### src/rtl/tdm_demux2_if.sv
// Link-side bundle for the 2:1 TDM receiver: serial data/sync in, rebuilt words and status out.
// The link is free-running with one slot per clock, so there is no backpressure.
interface tdm_demux2_if #(parameter int W = 4);
    logic         d;
    logic         sync;
    logic [W-1:0] a_word;
    logic [W-1:0] b_word;
    logic         valid;
    logic         s;
    logic         err;

    modport master (
        output d, sync,
        input  a_word, b_word, valid, s, err
    );

    modport slave (
        input  d, sync,
        output a_word, b_word, valid, s, err
    );
endinterface

### src/rtl/tdm_demux2.sv
// 2:1 TDM receiver: even slots build channel a and odd slots build channel b, LSB first.
// Words and valid update on the edge that samples slot 2W-1; there is no backpressure.
module tdm_demux2 #(
    parameter int W = 4
) (
    input  logic         clk,
    input  logic         rst_n,
    tdm_demux2_if.slave  bus
);
    localparam int            SW   = $clog2(2 * W);
    localparam logic [SW-1:0] LAST = SW'(2 * W - 1);

    typedef enum logic {IDLE, RECV} state_t;

    state_t        state;
    logic [SW-1:0] slot;
    logic [SW-2:0] pos;
    logic [W-1:0]  sh_a, sh_b;
    logic [W-1:0]  a_word_q, b_word_q;
    logic          valid_q, err_q, s_q;

    // Slot k carries bit k/2 of its channel.
    assign pos = slot[SW-1:1];

    always_ff @(posedge clk or negedge rst_n) begin
        if (!rst_n) begin
            state    <= IDLE;
            slot     <= '0;
            sh_a     <= '0;
            sh_b     <= '0;
            a_word_q <= '0;
            b_word_q <= '0;
            valid_q  <= 1'b0;
            err_q    <= 1'b0;
            s_q      <= 1'b0;
        end else begin
            valid_q <= 1'b0;
            err_q   <= 1'b0;
            case (state)
                IDLE: begin
                    if (bus.sync) begin
                        sh_a  <= W'(bus.d);
                        sh_b  <= '0;
                        slot  <= SW'(1);
                        state <= RECV;
                        s_q   <= 1'b1;
                    end else begin
                        s_q   <= 1'b0;
                    end
                end
                RECV: begin
                    if (bus.sync) begin
                        // Early sync: drop the partial frame and restart from this slot 0.
                        err_q <= 1'b1;
                        sh_a  <= W'(bus.d);
                        sh_b  <= '0;
                        slot  <= SW'(1);
                        s_q   <= 1'b1;
                    end else if (slot == LAST) begin
                        a_word_q <= sh_a;
                        b_word_q <= {bus.d, sh_b[W-2:0]};
                        valid_q  <= 1'b1;
                        sh_a     <= '0;
                        sh_b     <= '0;
                        slot     <= '0;
                        state    <= IDLE;
                        s_q      <= 1'b0;
                    end else begin
                        if (slot[0])
                            sh_b[pos] <= bus.d;
                        else
                            sh_a[pos] <= bus.d;
                        slot <= slot + SW'(1);
                        s_q  <= ~slot[0];
                    end
                end
                default: state <= IDLE;
            endcase
        end
    end

    assign bus.a_word = a_word_q;
    assign bus.b_word = b_word_q;
    assign bus.valid  = valid_q;
    assign bus.err    = err_q;
    assign bus.s      = s_q;
endmodule

### src/flat_wrapper.sv
// flat-port wrapper written by rule: the top's interface ports become plain ports
module tdm_demux2_flat 
#(
    parameter int W = 4
)
  (clk, rst_n, bus_d, bus_sync, bus_a_word, bus_b_word, bus_valid, bus_s, bus_err);
  tdm_demux2_if #(.W(W)) bus_i ();
  input  logic clk;
  input  logic rst_n;
  input wire logic [$bits(bus_i.d)-1:0] bus_d;
  input wire logic [$bits(bus_i.sync)-1:0] bus_sync;
  output wire logic [$bits(bus_i.a_word)-1:0] bus_a_word;
  output wire logic [$bits(bus_i.b_word)-1:0] bus_b_word;
  output wire logic [$bits(bus_i.valid)-1:0] bus_valid;
  output wire logic [$bits(bus_i.s)-1:0] bus_s;
  output wire logic [$bits(bus_i.err)-1:0] bus_err;
  assign bus_i.d = bus_d;
  assign bus_i.sync = bus_sync;
  assign bus_a_word = bus_i.a_word;
  assign bus_b_word = bus_i.b_word;
  assign bus_valid = bus_i.valid;
  assign bus_s = bus_i.s;
  assign bus_err = bus_i.err;
  tdm_demux2 #(.W(W)) u_core (.clk(clk), .rst_n(rst_n), .bus(bus_i));
endmodule
### config.mk
export PLATFORM = asap7
export DESIGN_NAME = tdm_demux2_flat
export DESIGN_NICKNAME = d
export VERILOG_FILES = /design/src/rtl/tdm_demux2_if.sv /design/src/rtl/tdm_demux2.sv /design/src/flat_wrapper.sv
export SDC_FILE = /design/constraint.sdc
export NUM_CORES = 1
export LEC_CHECK = 0
export ABC_AREA = 1
export BUFFER_PORTS_ARGS = -buffer_cell BUFx3_ASAP7_75t_R
export CAP_MARGIN = 20
export CORE_ASPECT_RATIO = 0.5
export CORE_MARGIN = 1.5
export CORE_UTILIZATION = 40
export CORNER = TC
export CTS_CLUSTER_DIAMETER = 15
export DETAILED_ROUTE_END_ITERATION = 8
export GPL_TIMING_DRIVEN = 0
export HOLD_SLACK_MARGIN = 10.0
export PLACE_DENSITY_LB_ADDON = 0.15
export SYNTH_ARGS = -nofsm -noshare
export SYNTH_HDL_FRONTEND = slang
export SYNTH_SLANG_ARGS = --single-unit
### constraint.sdc
# times in ps, capacitances in fF
create_clock -name clk -period 197 [get_ports clk]
set_input_delay 39.4 -clock clk [delete_from_list [all_inputs] [get_ports clk]]
set_output_delay 39.4 -clock clk [all_outputs]
set_load 2 [all_outputs]
==> results.md <==
* Worst setup margin at -11.05 ps
* Clk Latency, worst-skew pair at approximately 49 ps
* Peak supply drop at between 5000 and 6000 uV
* CTS Buf Count at 3
* Sequential share of the synthesized area at 49.70%
* Core Util, Final at 57.25%
* Post-Route WL at roughly 280 microns
* Vias in the first global route at approximately 1,000
* Leakage at 17.23 nW
* Post-Syn Area at 16.78 sq um
* Residual DRC at 0
* TritonCTS clock tree: built
* I/O pin total at 15
* Design area at 22.57 sq um
* Violated checks: negative setup slack
* Status: complete, but fails checks
* Worst Path Arrival at ~240 ps
* Initial core utilization at ~43%
* Layout area overhead at 34.49%
* Initial DRC count at 28
* CP Max Fanout at 4
* Maxcap violations at 0
* CP required at 227 ps
* Row cnt at 16
* FILL cells at 240
* Area leader, netlist: DFFASRHQNx1
* Area contributors post-synth: DFFASRHQNx1 50%, NAND2x1 8.9%, OAI21x1 7.6%
* Pin count of the biggest net entering global routing at 23
* CP startpoint kind: flip-flop
* Clock Skews at 4.707 ps
* PortBufs at 13
* Tot GR Track Use at 4.050%
* Part of the power in registers at 39.8%
* Final net count at between 150 and 200
* Post-DR wirelength/cell at 1.341 microns
* Core Box Area at 39.42 sq um
* Clock buffer depth at 2
* Final ANT Viol Nets at 0
* Pwr per Cell Area at 18,470 nW/um^2
* Routed via count at 1,106
* Post-synthesis register bit count at 22
* Setup-failing EPs final at 14
* Syn Inst Count at 115
* WL M2 at around 120 microns
* Synth unique cells at 20
* Peak Freq at 4806 MHz
* Placer Congestion at roughly 0.48
* Die width at 12.16 microns
* M4 WL at 12 microns
* # diodes at 0
* Pint at 266.9 uW
* Worst setup EP type: flip-flop
* Non-filler cells, final at between 200 and 250
* First-pass GRT wire length at 482 microns
* Avg Inst Size Synth at 0.1459 sq um
* Final slew viol count at 0
* HPWL Detailed at 200.3 microns
* RSZ-0062 raised after global routing: yes
* TritonRoute pass-1 iters at 2
* Hold Path Class: input pin to async pin
* R2R cell count at 6
* Placed cells at 181
* Switching power of the nets at 149.9 uW
* Synth warnings at 1
* Relative slew slack at 68.21%
* Area share of the largest cell type after synthesis at between 40% and 50%
* Vias/cell at 5.317
* H-tree Lvls at 1
* Clock Power Share at 14.4%
* Gate power share at 45.8%
* Grt ovf at 0
* Final hold violation count at 0
* Min Tclk post-route at 208.1 ps
* Clk sinks at 22
* Die height at 7.580 microns
* Final Cycle Share at 105.6%
* Pre-CTS setup slack at -37.25 ps
* Sw frac at 35.97%
* Clk slew on worst S/H paths at 39 ps
* Fraction of layout cells with a size suffix above 1 at 34.66%
* Worst-Margin Slew at around 100 ps
* Design Power at 416.8 uW
* Setup TNS at -75.95 ps
* Die ar. at between 90 and 100 sq um
* Placed Area at 19.77 sq um
* M3 wire length at 133 microns
* Final Hold Slack at around 22 ps
* Worst setup path class: flip-flop to flip-flop
* Root Driver: BUFx2
## cells in the final DEF (no fill, tap or decap)
cell type / n
BUFx3: 28
DFFASRHQNx1: 22
TIEHIx1: 22
INVx1: 16
NAND2x1: 15
NOR2x1: 11
OAI21x1: 11
AOI21x1: 9
BUFx6f: 8
BUFx2: 7
AO21x1: 6
INVx3: 4
INVx2: 3
NAND2x2: 3
NOR2x2: 2
AND2x2: 2
OR3x1: 2
OA21x2: 2
AND3x4: 1
BUFx12f: 1
NOR3x1: 1
## per-layer routing
metal	vias to the layer above	share of wire [%]	track usage, %
M1	448	-	-
M2	616	44	9.021
M3	34	48	8.104
M4	8	4.3	1.240
M5	0	3.2	1.322
M6	0	0	0
M7	-	0	0
## power groups by stage
stage / registers [mW] / clock network [mW] / logic [mW]
after floorplan: 0.172 / 0 / 0.0975
after global placement: 0.174 / 0 / 0.146
after detailed placement: 0.174 / 0 / 0.147
after CTS: 0.168 / 0.0619 / 0.163
after global routing: 0.167 / 0.0664 / 0.201
final: 0.166 / 0.0602 / 0.191
## synth_stat cells
library cell	instances
NOR2x2	2
TIEHIx1	1
INVx3	2
AND2x2	2
AND3x1	1
NOR3x1	1
INVx1	19
OA21x2	2
BUFx4f	1
DFFASRHQNx1	22
AO21x1	6
NOR2x1	11
OR3x1	2
BUFx6f	3
NAND2x1	17
INVx2	1
BUFx12f	1
OAI21x1	11
AOI21x1	9
NAND2x2	1
## state kept, by name, summed over array words and instances (netlist names)
register,count
u_core.slot,3
u_core.state,1
u_core.bus.valid,1
u_core.bus.b_word,4
u_core.bus.err,1
u_core.sh_b,3
u_core.bus.s,1
u_core.bus.a_word,4
u_core.sh_a,4
## worst paths after layout
path                           startpoint                   end  slack [ps]
setup / recovery           u_core.slot[0]        u_core.sh_b[2]         -11
hold / removal                      rst_n        u_core.slot[1]          22
setup reg to reg           u_core.slot[0]        u_core.sh_b[2]         -11
hold reg to reg            u_core.sh_a[3]  u_core.bus.a_word[3]          56
max in group asynchronous           rst_n  u_core.bus.a_word[0]         142
min in group clk                 bus_sync        u_core.bus.err          22
## kinds of logic (layout without fill, tap and decap cells)
family	count (synthesis)	in the layout	synth area share (%)
AOI/OAI and AO/OA	28	28	18.25
buffers and inverters	27	67	11.03
and+or+nand+nor	37	37	20.76
other	1	22	0.2606
DFF	22	22	49.70
## area by class of cell
cell class	instances	area, sq um	area share, %
multi-input cells	65	6.780	30.04
repair buffers	36	3.324	14.73
clock buffers	3	0.2187	0.9690
clock inverters	1	0.07290	0.3230
flip-flops and latches	22	8.340	36.95
well taps	32	0.9331	4.134
tie cells	22	0.9623	4.264
inverters	22	1.094	4.845
plain buffers	5	0.8456	3.747
## critical path, cell delays in order, from the launching register on
cell and delay (ps):
DFFASRHQNx1 75, BUFx3 28, NOR2x1 19, NOR2x1 25, INVx1 19, NAND2x1 13, OAI21x1 9
## what timing repair did
item | 4_1_cts | 5_1_grt
gates cloned | 2 | 0
hold buffers | 4 | 0
endpoints found under the setup margin | 16 | 22
hold endpoints to repair | 26 | 0
pin swaps | 9 | 2
setup buffers | 11 | 6
gates resized for setup | 10 | 3
No activity file was read; power rests on OpenSTA's default activity.
